File: config.mk
export PLATFORM = ihp-sg13g2
export DESIGN_NAME = avalon_st_sink_fifo_flat
export DESIGN_NICKNAME = d
export VERILOG_FILES = /design/src/rtl/avalon_st_sink_fifo_pkg.sv /design/src/rtl/avalon_st_sink_fifo_if.sv /design/src/rtl/avalon_st_sink_fifo_fwft.sv /design/src/rtl/avalon_st_sink_fifo.sv /design/src/flat_wrapper.sv
export SDC_FILE = /design/constraint.sdc
export NUM_CORES = 1
export LEC_CHECK = 0
export BUFFER_PORTS_ARGS = -buffer_cell sg13g2_buf_4
export CAP_MARGIN = 20
export CORE_UTILIZATION = 53
export CTS_BUF_LIST = sg13g2_buf_4
export CTS_CLUSTER_SIZE = 6
export DETAILED_ROUTE_END_ITERATION = 6
export GPL_ROUTABILITY_DRIVEN = 0
export GPL_TIMING_DRIVEN = 0
export PLACE_DENSITY = 0.88
export SETUP_SLACK_MARGIN = 0.2
export SYNTH_ARGS = -nofsm -noshare
export SYNTH_HDL_FRONTEND = slang
export SYNTH_SLANG_ARGS = --single-unit
File: constraint.sdc
create_clock -name clk -period 1.4 [get_ports clk]
set_input_delay 0.21 -clock clk [delete_from_list [all_inputs] [get_ports clk]]
set_output_delay 0.21 -clock clk [all_outputs]
set_load 0.01 [all_outputs]
File: src/rtl/avalon_st_sink_fifo_pkg.sv
// avalon_st_pkg: beat type and handshake constants shared with the upstream 8-bit source
package avalon_st_pkg;
    parameter int DATA_W = 8;
    typedef logic [DATA_W-1:0] beat_t;
    localparam int READY_LATENCY = 0;
endpackage

File: src/rtl/avalon_st_sink_fifo_if.sv
// avalon_st_if: valid/ready/data beat channel; master drives the beat, slave drives ready
interface avalon_st_if import avalon_st_pkg::*; #(
    parameter int DATA_W = avalon_st_pkg::DATA_W
);
    logic              valid;
    logic              ready;
    logic [DATA_W-1:0] data;
    modport master (output valid, data, input ready);
    modport slave (input valid, data, output ready);
endinterface

File: src/rtl/avalon_st_sink_fifo_fwft.sv
// sync_fifo_fwft: first-word-fall-through FIFO; full/empty come from the level counter, not pointer compare
module sync_fifo_fwft #(
    parameter int W     = 8,
    parameter int DEPTH = 4
) (
    input  logic                     clk,
    input  logic                     resetn,
    input  logic                     wr_en,
    input  logic [W-1:0]             wr_data,
    input  logic                     rd_en,
    output logic [W-1:0]             rd_data,
    output logic                     full,
    output logic                     empty,
    output logic [$clog2(DEPTH):0]   level
);
    localparam int AW = $clog2(DEPTH);
    if (DEPTH < 2 || (DEPTH & (DEPTH - 1)) != 0) begin : g_bad_depth
        $error("DEPTH must be a power of 2 and at least 2");
    end
    logic [W-1:0]  mem [DEPTH];
    logic [AW-1:0] wr_ptr, rd_ptr;
    logic          push, pop;
    assign full    = level == (AW + 1)'(DEPTH);
    assign empty   = level == '0;
    assign push    = wr_en & ~full;
    assign pop     = rd_en & ~empty;
    assign rd_data = empty ? '0 : mem[rd_ptr];
    always_ff @(posedge clk) begin
        if (!resetn) begin
            wr_ptr <= '0;
            rd_ptr <= '0;
            level  <= '0;
        end else begin
            if (push) wr_ptr <= wr_ptr + 1'b1;
            if (pop) rd_ptr <= rd_ptr + 1'b1;
            if (push != pop) level <= push ? level + 1'b1 : level - 1'b1;
        end
    end
    // memory is left uncleared by reset; the zeroed level hides stale entries
    always_ff @(posedge clk) begin
        if (push) mem[wr_ptr] <= wr_data;
    end
endmodule

File: src/rtl/avalon_st_sink_fifo.sv
// avalon_st_sink_fifo: Avalon-ST sink buffering beats in a FWFT FIFO, with beat count and data sum statistics
module avalon_st_sink_fifo import avalon_st_pkg::*; #(
    parameter int DATA_W = avalon_st_pkg::DATA_W,
    parameter int DEPTH  = 4,
    parameter int CNT_W  = 16
) (
    input  logic                   clk,
    input  logic                   resetn,
    avalon_st_if.slave             snk,
    avalon_st_if.master            src,
    output logic [$clog2(DEPTH):0] level,
    output logic [CNT_W-1:0]       beat_count,
    output logic [CNT_W-1:0]       data_sum
);
    if (READY_LATENCY != 0) begin : g_bad_rl
        $error("sink only supports ready latency 0");
    end
    logic full, empty, push;
    // ready comes from registered level only, so out_ready never reaches in_ready
    assign snk.ready = ~full;
    assign src.valid = ~empty;
    assign push      = snk.valid & snk.ready;
    sync_fifo_fwft #(.W(DATA_W), .DEPTH(DEPTH)) u_fifo (
        .clk    (clk),
        .resetn (resetn),
        .wr_en  (snk.valid),
        .wr_data(snk.data),
        .rd_en  (src.ready),
        .rd_data(src.data),
        .full   (full),
        .empty  (empty),
        .level  (level)
    );
    always_ff @(posedge clk) begin
        if (!resetn) begin
            beat_count <= '0;
            data_sum   <= '0;
        end else if (push) begin
            if (beat_count != '1) beat_count <= beat_count + 1'b1;
            data_sum <= data_sum + CNT_W'(snk.data);
        end
    end
endmodule

File: src/flat_wrapper.sv
// flat-port wrapper written by rule: the top's interface ports become plain ports
module avalon_st_sink_fifo_flat import avalon_st_pkg::*;
#(
    parameter int DATA_W = avalon_st_pkg::DATA_W,
    parameter int DEPTH  = 4,
    parameter int CNT_W  = 16
)
  (clk, resetn, level, beat_count, data_sum, snk_valid, snk_data, snk_ready, src_valid, src_data, src_ready);
  avalon_st_if #(.DATA_W(DATA_W)) snk_i ();
  avalon_st_if #(.DATA_W(DATA_W)) src_i ();
  input  logic clk;
  input  logic resetn;
  output logic [$clog2(DEPTH):0] level;
  output logic [CNT_W-1:0] beat_count;
  output logic [CNT_W-1:0] data_sum;
  input wire logic [$bits(snk_i.valid)-1:0] snk_valid;
  input wire logic [$bits(snk_i.data)-1:0] snk_data;
  output wire logic [$bits(snk_i.ready)-1:0] snk_ready;
  output wire logic [$bits(src_i.valid)-1:0] src_valid;
  output wire logic [$bits(src_i.data)-1:0] src_data;
  input wire logic [$bits(src_i.ready)-1:0] src_ready;
  assign snk_i.valid = snk_valid;
  assign snk_i.data = snk_data;
  assign snk_ready = snk_i.ready;
  assign src_valid = src_i.valid;
  assign src_data = src_i.data;
  assign src_i.ready = src_ready;
  avalon_st_sink_fifo #(.DATA_W(DATA_W), .DEPTH(DEPTH), .CNT_W(CNT_W)) u_core (.clk(clk), .resetn(resetn), .snk(snk_i), .src(src_i), .level(level), .beat_count(beat_count), .data_sum(data_sum));
endmodule
==> metrics.md, run 1 <==
| Metric | Value |
|---|---|
| Status | finished, violations left |
| Failing checks | max-fanout violations, negative setup slack |
| CP Max Fanout | 5 |
| Detail Route Antenna Nets | 0 |
| Number of rows in the core area | 29 |
| Cell taking the most area after synthesis | dfrbpq_1 |
| Maximum frequency from static timing analysis | around 0.67 GHz |
| Worst slack at placement | -446 ps |
| Iteration-0 DRC count of the detailed router | ~420 |
| Post-route DRC | 0 |
| Critical-path cell list | nor2_2 > nor2b_1 > a221oi_1 > buf_2 > o21ai_1 > a21oi_1 > mux2_1 > mux2_1 |
| Worst rel slew slack | approximately 87% |
| Global routing usage summed across all routing layers | a little under a tenth |
| Post-DP HPWL | just under 10000 um |
| R2R setup slack | -90 ps |
| Critical Path Most Common Cell | mux2_1 |
| Clock root buffer master | buf_4 |
| Area of the core | 12400 um^2 |
| Number of input and output port buffers inserted | 56 |
| Final worst-path cycle share | 106% |
| Clock-pin slew reported for the worst setup and hold paths after clock tree synthesis | 50 ps |
| Largest voltage drop on the vdd net | between 6 and 7 mV |
| Arrival time reported for the critical path endpoint | between 1500 and 2000 ps |
| Total number of nets in the final design | 602 |
| Post-synth cell types | 36 |
| Clock latency reported for the late side of the worst-skew pair | ~300 ps |
| Hold Worst Slack | 90.2 ps |
| Placed Cells incl. Taps | about 500 |
| Post-synthesis cell area | 6800 um^2 |
| Via count of the first global-routing pass | ~3300 |
| Post-layout worst setup margin | -90.8 ps |
| Number of instances in the synthesized netlist | between 300 and 400 |
| Total Power Consumption | around 5700 uW |
| Number of fillers in the final layout | 400 |
| Post-CTS Hold Fix Bufs | 0 |
| Final Max Tran Viols | 0 |
| Maximum number of pins on one net before global-route repair | 17 |
| Startpoint type of the worst setup path | register |
| Num ports | 57 |
| Level count of the clock H-tree | 4 |
| Clock Tree Buf Depth | 2 |
| R2R Path Start | u_core.data_sum[2] |
| Cell with the biggest individual delay on the critical path | a221oi_1 |
| Critical path endpoint category | register |
| Fraction of layout instances using a drive strength above 1 | roughly 28% |
| First-pass GRT wire length | between 20000 and 25000 um |
| Total iterations of the first detailed-routing run | 4 |
| YS warnings | 1 |
| Average cell area after synthesis | around 19 um^2 |
| Max-fanout violation count | 1 |
| Ant diodes | 0 |
| Power Density | roughly 580 nW/um^2 |
| GR Overflow Total | 0 |
| Clock tree from TritonCTS | built |
| Proportion of netlist area held by the largest area contributor | 52.6% |
| Top cells by area, synth | dfrbpq_1, mux2_1, nor2_1 |
| Unrepaired setup endpoints after global routing | true |
| Total Die Area | around 22000 um^2 |
| Longest individual stage delay on the worst path | between 200 and 300 ps |
| Req. time, crit path | between 1500 and 2000 ps |
| Per-cell via count in the routed design | 6.01 |
| TritonCTS Buffers | 17 |
| Die Height | 148 um |
| Dominant synthesized flop cell | dfrbpq_1 |
| Horizontal extent of the die | between 100 and 150 um |
| Startpoint of the most critical hold path | resetn |
| Via Count | between 3000 and 4000 |
| Worst path top cell family by delay | compound AO/OA/AOI/OAI gates |
| Max-cap check violation count | 0 |
| Total of endpoints with negative setup slack in the final report | 30 |
| Hold Crit Endpoint | u_core.beat_count[2] |
| Final-report hold violation count | 0 |
| Worst min path class | input pin to register |
| Number of tap cells inserted | 0 |
| Worst-margin pin slew | 330 ps |
| Initial core utilization | between 50% and 60% |
| Max Clock Skew | between 9 and 10 ps |
| Highest-count cells in the layout ignoring fill and taps | tiehi, buf_4, dfrbpq_1 |
| Wirelength per Cell | approximately 29 um |
| Worst r2r path cells | 8 |
| Number of synthesized register bits | 73 |
| Non-filler instance count after layout | 603 |
| Post-layout minimum cycle time | 1490 ps |
| Number of clock sinks seen by CTS | between 70 and 80 |
| Leakage power figure | about 0.26 uW |
| Hold Path Depth | 2 |
| Stages on worst setup path | 8 |
| Final Routed Wirelength | between 15000 and 20000 um |
| Most common library cell in the layout ignoring fill and taps | tiehi |
| Type of the setup path with the least slack | register to register |
| Endpoint of the lowest-slack register-to-register path | u_core.data_sum[7] |
| Area growth from synthesis to layout | 45.3% |
| Buffers & Inverters on Critical Path | 1 |
| Antenna violations before repair | 0 |
| Seq/Total Area, Yosys | 52.6% |
-- flip-flops by register name (all words and copies together), names as in the netlist, named ones only --
name and flops:
u_core.u_fifo.mem 32, u_core.u_fifo.rd_ptr 2, u_core.u_fifo.wr_ptr 2, u_core.data_sum 16, u_core.beat_count 16, u_core.u_fifo.level 3
-- cell families (layout without fill, tap and decap cells) --
family	Yosys count	in the layout	share of synthesized area, %
compound gates	48	48	6.91
other cells	1	73	0.107
simple gates	142	142	18.5
mux	36	36	12.1
flops	73	73	52.6
buf+inv	27	198	2.72
xor+xnor	33	33	7.05
-- per-layer routing --
metal   wire length (um)  up-vias  part of all wire (%)  track usage [%]
Metal1                 -     1702                     -                -
Metal4              1490        0                   8.6            0.567
Metal2              9570     1711                    55             25.1
Metal3              6300      213                    36             12.3
Metal5                 0        -                     0                0
-- power breakdown --
part / switching, uW / internal (uW)
Sequential: 170 / 3260
Clock: 549 / 475
Combinational: 518 / 746
-- area by class of cell --
class	instances	area (um^2)	share of cell area [%]
Buffer	15	227	2.30
Timing Repair Buffer	139	1980	20.0
Multi-Input combinational cell	259	3140	31.8
Sequential cell	73	3600	36.5
Inverter	12	78.0	0.790
Clock buffer	17	247	2.50
Tie cell	73	530	5.36
Clock inverter	15	81.6	0.826
-- cell usage after synthesis (3+ instances only) --
cell and instances:
nand4_1 4, nor3_1 3, dfrbpq_1 73, a21o_1 3, nor2b_1 11, and3_1 4, xnor2_1 17, a22oi_1 4
nand3_1 13, nor3_2 4, nand2b_1 4, o21ai_1 24, nand2_1 23, a21oi_1 14, mux2_2 4, nor2_1 52
xor2_1 16, inv_1 12, buf_1 12, and2_1 7, mux4_1 8, mux2_1 24, or3_1 5
-- timing repair --
item,CTS,global route
endpoints found under the setup margin,80,74
pin swaps,22,29
setup buffers,39,31
gates resized for setup,48,62
-- metrics by stage --
stage | util (%) | area, um^2 | TNS [ps]
after global routing | 79.9 | 9880 | -4430
after CTS | 74.6 | 9230 | -11.9
after global placement | 66.6 | 8240 | -1610
after detailed placement | 67.4 | 8330 | -9130
after floorplan | - | 7420 | 0
final | 79.9 | 9880 | -1050
-- how the worst max path moves through the flow --
stage	start	endpoint
detailed placement	snk_data[0]	u_core.data_sum[15]
CTS	u_core.u_fifo.level[0]	u_core.data_sum[15]
global placement	snk_data[1]	u_core.data_sum[7]
finish	u_core.data_sum[2]	u_core.data_sum[7]
floorplan	u_core.data_sum[1]	u_core.data_sum[7]
global route	u_core.u_fifo.level[0]	u_core.data_sum[5]
Note: power is estimated with default switching activity, not from simulation.
==> inputs of run 2 (changes only) <==
- SKIP_CTS_REPAIR_TIMING: not set -> 1
==> run 2 against run 1 <==
  * The run still ends with max-fanout violations, negative setup slack unresolved
  * Total power shrank 1.4%
  * Die area is the same
  * Non-clock buffer count grew 6
  * Sequential cell count is the same
  * Critical path depth grew 1
  * Sequential power is essentially flat
  * Via count shrank 1.8%
  * Design area shrank 0.92%
  * Worst hold slack gained 7.6 ps
  * Critical endpoint is now u_core.data_sum[15]
  * Highest routed layer is now Metal5
==> metrics.md, run 2 (synthesis results as in run 1) <==
| Metric | Value |
|---|---|
| Final worst-path cycle share | 112% (+5.1 points) |
| Final-report hold violation count | 0 (unchanged) |
| Via Count | 3559 (-1.8%) |
| Final Routed Wirelength | 16000 um (-8.1%) |
| Largest registers | u_core.u_fifo.mem: 32 flops, u_core.beat_count: 16 flops, u_core.data_sum: 16 flops |
| Maximum number of pins on one net before global-route repair | 17 (unchanged) |
| TritonCTS Buffers | 17 (unchanged) |
| Switching share of power | 21.1% (-0.52 points) |
| Unrepaired setup endpoints after global routing | true |
| Type of the setup path with the least slack | register to register |
| Total of endpoints with negative setup slack in the final report | 15 (-50%) |
| Level count of the clock H-tree | 4 (unchanged) |
| First-pass GRT wire length | 19800 um (-11%) |
| Fraction of layout instances using a drive strength above 1 | 26.3% (-2.1 points) |
| Wirelength per Cell | 26.2 um (-9.0%) |
| Via count of the first global-routing pass | 2993 (-7.9%) |
| Clock latency reported for the late side of the worst-skew pair | 300 ps (about the same) |
| Number of input and output port buffers inserted | 56 (unchanged) |
| Post-route DRC | 0 (unchanged) |
| Antenna violations before repair | 0 (unchanged) |
| Length of routed Metal3 wiring | 5930 um (-5.8%) |
| Per-cell via count in the routed design | 5.84 (-2.8%) |
| Failing checks | max-fanout violations, negative setup slack |
| Total number of nets in the final design | 608 (+1.0%) |
| Leakage power figure | 0.257 uW (+0.70%) |
| Arrival time reported for the critical path endpoint | 1740 ps (+80 ps) |
| Relative contribution of combinational cells to total power | 21.1% (-1.0 points) |
| Power Density | 576 nW/um^2 (-0.52%) |
| Clock Tree Buf Depth | 2 (unchanged) |
| Clock root buffer master | buf_4 |
| Share of total power in sequential cells | 60.7% (+0.7 points) |
| Detailed-routed wire length on Metal4 | 1250 um (-16%) |
| Total negative slack for setup checks | -1210 ps (-151 ps) |
| Area of the core | 12400 um^2 (unchanged) |
| Critical path endpoint category | register |
| Hold Worst Slack | 97.8 ps (+7.62 ps) |
| Max Clock Skew | 17.5 ps (+8.07 ps) |
| Die Height | 148 um (unchanged) |
| Number of tap cells inserted | 0 (unchanged) |
| Clock tree from TritonCTS | built |
| GR Overflow Total | 0 (unchanged) |
| Horizontal extent of the die | 148 um (unchanged) |
| Num ports | 57 (unchanged) |
| Global routing usage summed across all routing layers | 8.15% (-0.95 points) |
| Worst-margin pin slew | 294 ps (-36.0 ps) |
| Post-layout worst setup margin | -162 ps (-71.5 ps) |
| Total Die Area | 22000 um^2 (unchanged) |
| Total iterations of the first detailed-routing run | 5 (+1) |
| Total internal power | 4450 uW (-0.78%) |
| Detail Route Antenna Nets | 0 (unchanged) |
| Startpoint type of the worst setup path | register |
| Post-DP HPWL | 9640 um (unchanged) |
| Post-layout minimum cycle time | 1560 ps (+71.5 ps) |
| Initial core utilization | 55.0% (unchanged) |
| Part of the total power dissipated in the clock network | 18.2% (+0.3 points) |
| Net Switching | 1190 uW (-3.8%) |
| Final Max Tran Viols | 0 (unchanged) |
| Req. time, crit path | 1570 ps (about the same) |
| Metal3 usage in global routing | 11.4% (-0.95 points) |
| Worst rel slew slack | 88.3% (+1.4 points) |
| Max-fanout violation count | 1 (unchanged) |
| Metal2 Wirelength | 8750 um (-8.5%) |
| Grt Metal4 use | 0.147% (-0.42 points) |
| Maximum frequency from static timing analysis | 0.640 GHz (-4.6%) |
| Status | finished, violations left |
| Ant diodes | 0 (unchanged) |
| CP Max Fanout | 6 (+1) |
| Worst min path class | input pin to register |
| Number of flip-flops in the largest register | 32 (unchanged) |
| Most flop-heavy register | u_core.u_fifo.mem |
| Largest voltage drop on the vdd net | 7.24 mV (+4.9%) |
| Most common library cell in the layout ignoring fill and taps | tiehi |
| Fraction of Metal2 tracks used by global routing | 22.4% (-2.7 points) |
| Busiest metal layer after global routing | Metal2 |
| Highest-count cells in the layout ignoring fill and taps | tiehi, buf_1, buf_4 |
| Number of rows in the core area | 29 (unchanged) |
| Max-cap check violation count | 0 (unchanged) |
| Number of clock sinks seen by CTS | 73 (unchanged) |
| Clock-pin slew reported for the worst setup and hold paths after clock tree synthesis | 50 ps (about the same) |
| Iteration-0 DRC count of the detailed router | 394 (-5.3%) |
| Area growth from synthesis to layout | 44.0% |
==> run 2: critical path, cell delays in order (launching register included) <==
cell,delay [ps]
dfrbpq_2,200
nand2_2,80
o21ai_1,220
a221oi_1,230
nor3_2,120
o21ai_1,100
buf_4,100
buf_16,80
nor4_2,140
mux2_1,190
==> run 2: layer usage <==
layer,vias up,share of wire [%]
Metal5,-,0.10
Metal4,3,7.8
Metal3,185,37
Metal2,1664,55
Metal1,1707,-
==> run 2: area by class of cell <==
| type | count | area [um^2] |
|---|---|---|
| flip-flops and latches | 73 | 3600 |
| multi-input cells | 259 | 3140 |
| fillers | 406 | 2580 |
| repair buffers | 145 | 1880 |
| tie cells | 73 | 530 |
| clock buffers | 17 | 247 |
| plain buffers | 15 | 232 |
| clock inverters | 15 | 81.6 |
| inverters | 12 | 78.0 |
==> run 2: path summary, 6_finish.rpt <==
path | to | slack [ps] | cells past startpoint | from
max | u_core.data_sum[15] | -160 | 9 | u_core.data_sum[0]
max reg2reg | u_core.data_sum[15] | -160 | 9 | u_core.data_sum[0]
min | u_core.beat_count[14] | 100 | 2 | resetn
min reg2reg | u_core.u_fifo.mem[2][5] | 300 | 2 | u_core.u_fifo.mem[2][5]
==> run 2: metrics by stage <==
stage	std cells	total power (uW)	utilization, %	area (um^2)	worst slack (ps)
4_1_cts	533	5280	70.0	8660	-335
3_3_place_gp	488	4240	66.6	8240	-245
5_1_grt	609	5840	79.2	9790	-251
3_5_place_dp	501	4300	67.4	8330	-446
6_report	609	5640	79.2	9790	-162
2_1_floorplan	432	3970	-	7420	26.5
==> run 2: power by group through the flow <==
stage	Clock [uW]	Combinational (uW)	Sequential (uW)
6_report	1030	1190	3420
3_5_place_dp	0	861	3440
4_1_cts	1000	866	3400
2_1_floorplan	0	575	3400
5_1_grt	1130	1270	3440
3_3_place_gp	0	817	3420
==> inputs of run 3 (changes only) <==
- HOLD_SLACK_MARGIN: not set -> 0.1
==> run 3 against run 2 <==
  * The run still ends with max-fanout violations, negative setup slack unresolved
  * Sequential cell count is the same
  * Core utilization grew 0.40 points
  * Fmax rose by 0.48%
  * Routed wire length increased by 3.7%
  * Final cell count grew 0.49%
  * Largest cell class unchanged
==> metrics.md, run 3 (synthesis results as in run 1) <==
| Metric | Value |
|---|---|
| Number of clock sinks seen by CTS | 73 (unchanged) |
| Post-route DRC | 0 (unchanged) |
| Number of rows in the core area | 29 (unchanged) |
| Arrival time reported for the critical path endpoint | 1730 ps (about the same) |
| Final-report hold violation count | 0 (unchanged) |
| Clock root buffer master | buf_4 |
| Placed Cells incl. Taps | 501 (unchanged) |
| Horizontal extent of the die | 148 um (unchanged) |
| Post-layout worst setup margin | -155 ps (+7.48 ps) |
| Req. time, crit path | 1580 ps (about the same) |
| Total number of nets in the final design | 611 (+0.49%) |
| Highest-count cells in the layout ignoring fill and taps | tiehi, buf_1, buf_4 |
| Share of total power in sequential cells | 60.7% (about the same) |
| Maximum frequency from static timing analysis | 0.643 GHz (+0.48%) |
| Antenna violations before repair | 0 (unchanged) |
| Max Clock Skew | 11.5 ps (-6.01 ps) |
| Number of flip-flops in the largest register | 32 (unchanged) |
| Via count of the first global-routing pass | 2993 (unchanged) |
| Number of input and output port buffers inserted | 56 (unchanged) |
| Critical path endpoint category | register |
| Iteration-0 DRC count of the detailed router | 355 (-9.9%) |
| Wirelength per Cell | 27.0 um (+3.2%) |
| Area growth from synthesis to layout | 44.7% |
| Final Routed Wirelength | 16500 um (+3.7%) |
| Die Height | 148 um (unchanged) |
| Level count of the clock H-tree | 4 (unchanged) |
| Total iterations of the first detailed-routing run | 5 (unchanged) |
| Worst min path class | input pin to register |
| Relative contribution of combinational cells to total power | 21.2% (about the same) |
| TritonCTS Buffers | 17 (unchanged) |
| Failing checks | max-fanout violations, negative setup slack |
| Ant diodes | 0 (unchanged) |
| Global routing usage summed across all routing layers | 8.15% (unchanged) |
| Clock Tree Buf Depth | 2 (unchanged) |
| Status | finished, violations left |
| Num ports | 57 (unchanged) |
| Initial core utilization | 55.0% (unchanged) |
| Detail Route Antenna Nets | 0 (unchanged) |
| Leakage power figure | 0.256 uW (-0.30%) |
| Via Count | 3617 (+1.6%) |
| Most flop-heavy register | u_core.u_fifo.mem |
| Fraction of layout instances using a drive strength above 1 | 26.1% (-0.13 points) |
| Max-fanout violation count | 1 (unchanged) |
| GR Overflow Total | 0 (unchanged) |
| Area of the core | 12400 um^2 (unchanged) |
| Post-DP HPWL | 9640 um (unchanged) |
| Max-cap check violation count | 0 (unchanged) |
| First-pass GRT wire length | 19800 um (unchanged) |
| Post-route cell area | 9840 um^2 (+0.50%) |
| Largest voltage drop on the vdd net | 5.76 mV (-20%) |
| Total negative slack for setup checks | -1140 ps (+68.1 ps) |
| Worst rel slew slack | 88.3% (about the same) |
| Per-cell via count in the routed design | 5.91 (+1.1%) |
| Switching share of power | 21.1% (+0.023 points) |
| Worst-margin pin slew | 292 ps (-1.85 ps) |
| Most common library cell in the layout ignoring fill and taps | tiehi |
| Clock tree from TritonCTS | built |
| Maximum number of pins on one net before global-route repair | 17 (unchanged) |
| Largest registers | u_core.u_fifo.mem: 32 flops, u_core.beat_count: 16 flops, u_core.data_sum: 16 flops |
| CP Max Fanout | 6 (unchanged) |
| Startpoint type of the worst setup path | register |
| Power Density | 574 nW/um^2 (-0.37%) |
| Length of routed Metal3 wiring | 6110 um (+3.1%) |
| Metal2 Wirelength | 9140 um (+4.5%) |
| Non-filler instance count after layout | 612 (+0.49%) |
| Unrepaired setup endpoints after global routing | true |
| Uppermost signal routing layer after detailed routing | Metal4 |
| Dpl cell area | 8330 um^2 (unchanged) |
| Total of endpoints with negative setup slack in the final report | 18 (+3) |
| Post-layout minimum cycle time | 1550 ps (-7.48 ps) |
| Final Max Tran Viols | 0 (unchanged) |
| Part of the total power dissipated in the clock network | 18.1% (about the same) |
| Type of the setup path with the least slack | register to register |
| Number of tap cells inserted | 0 (unchanged) |
| Clock-pin slew reported for the worst setup and hold paths after clock tree synthesis | 50 ps (about the same) |
| Net Switching | 1190 uW (+0.24%) |
| Total internal power | 4450 uW (+0.10%) |
| Hold Worst Slack | 136 ps (+38.7 ps) |
| Final worst-path cycle share | 111% (-0.53 points) |
| Clock latency reported for the late side of the worst-skew pair | 290 ps (about the same) |
| Total Die Area | 22000 um^2 (unchanged) |
| Number of fillers in the final layout | 399 (-1.7%) |
| Detailed-routed wire length on Metal4 | 1290 um (+2.9%) |
-- run 3: cell count changes in the layout (fill, tap and decap cells not counted) --
cell           previous run  this run
dlygate4sd3_1             0         3
-- run 3: stage by stage --
| stage | total power [uW] | worst slack, ps | util (%) |
|---|---|---|---|
| CTS | 5280 | -335 | 70.0 |
| detailed placement | 4300 | -446 | 67.4 |
| floorplan | 3970 | 26.5 | - |
| global placement | 4240 | -245 | 66.6 |
| finish | 5640 | -155 | 79.6 |
| global route | 5860 | -241 | 79.6 |
-- run 3: layer usage --
metal,GRT usage [%],up-vias
Metal1,-,1720
Metal2,22.4,1691
Metal3,11.4,206
Metal4,0.147,0
Metal5,0,-
-- run 3: cell type report --
type	instances	area, um^2	share of cell area, %
tie cells	73	530	5.39
clock inverters	15	81.6	0.830
multi-input cells	259	3140	32.0
clock buffers	17	247	2.51
inverters	12	78.0	0.793
flip-flops and latches	73	3600	36.6
plain buffers	15	232	2.36
repair buffers	148	1930	19.6
-- run 3: final timing paths --
| check | start | end | slack, ps | cells past startpoint |
|---|---|---|---|---|
| max | u_core.data_sum[0] | u_core.data_sum[15] | -150 | 9 |
| min | snk_data[6] | u_core.u_fifo.mem[0][6] | 140 | 2 |
| max reg2reg | u_core.data_sum[0] | u_core.data_sum[15] | -150 | 9 |
| min reg2reg | u_core.u_fifo.mem[3][6] | u_core.u_fifo.mem[3][6] | 300 | 2 |
-- run 3: critical path, stage by stage, from the launching register on --
cell	delay, ps
dfrbpq_2	200
nand2_2	80
o21ai_1	220
a221oi_1	210
nor3_2	130
o21ai_1	100
buf_4	100
buf_16	80
nor4_2	140
mux2_1	190
-- run 3: power groups by stage --
stage               Sequential (uW)  Clock (uW)  Combinational (uW)
floorplan                      3400           0                 575
global placement               3420           0                 817
detailed placement             3440           0                 861
CTS                            3400        1000                 866
global route                   3450        1130                1280
finish                         3420        1020                1200
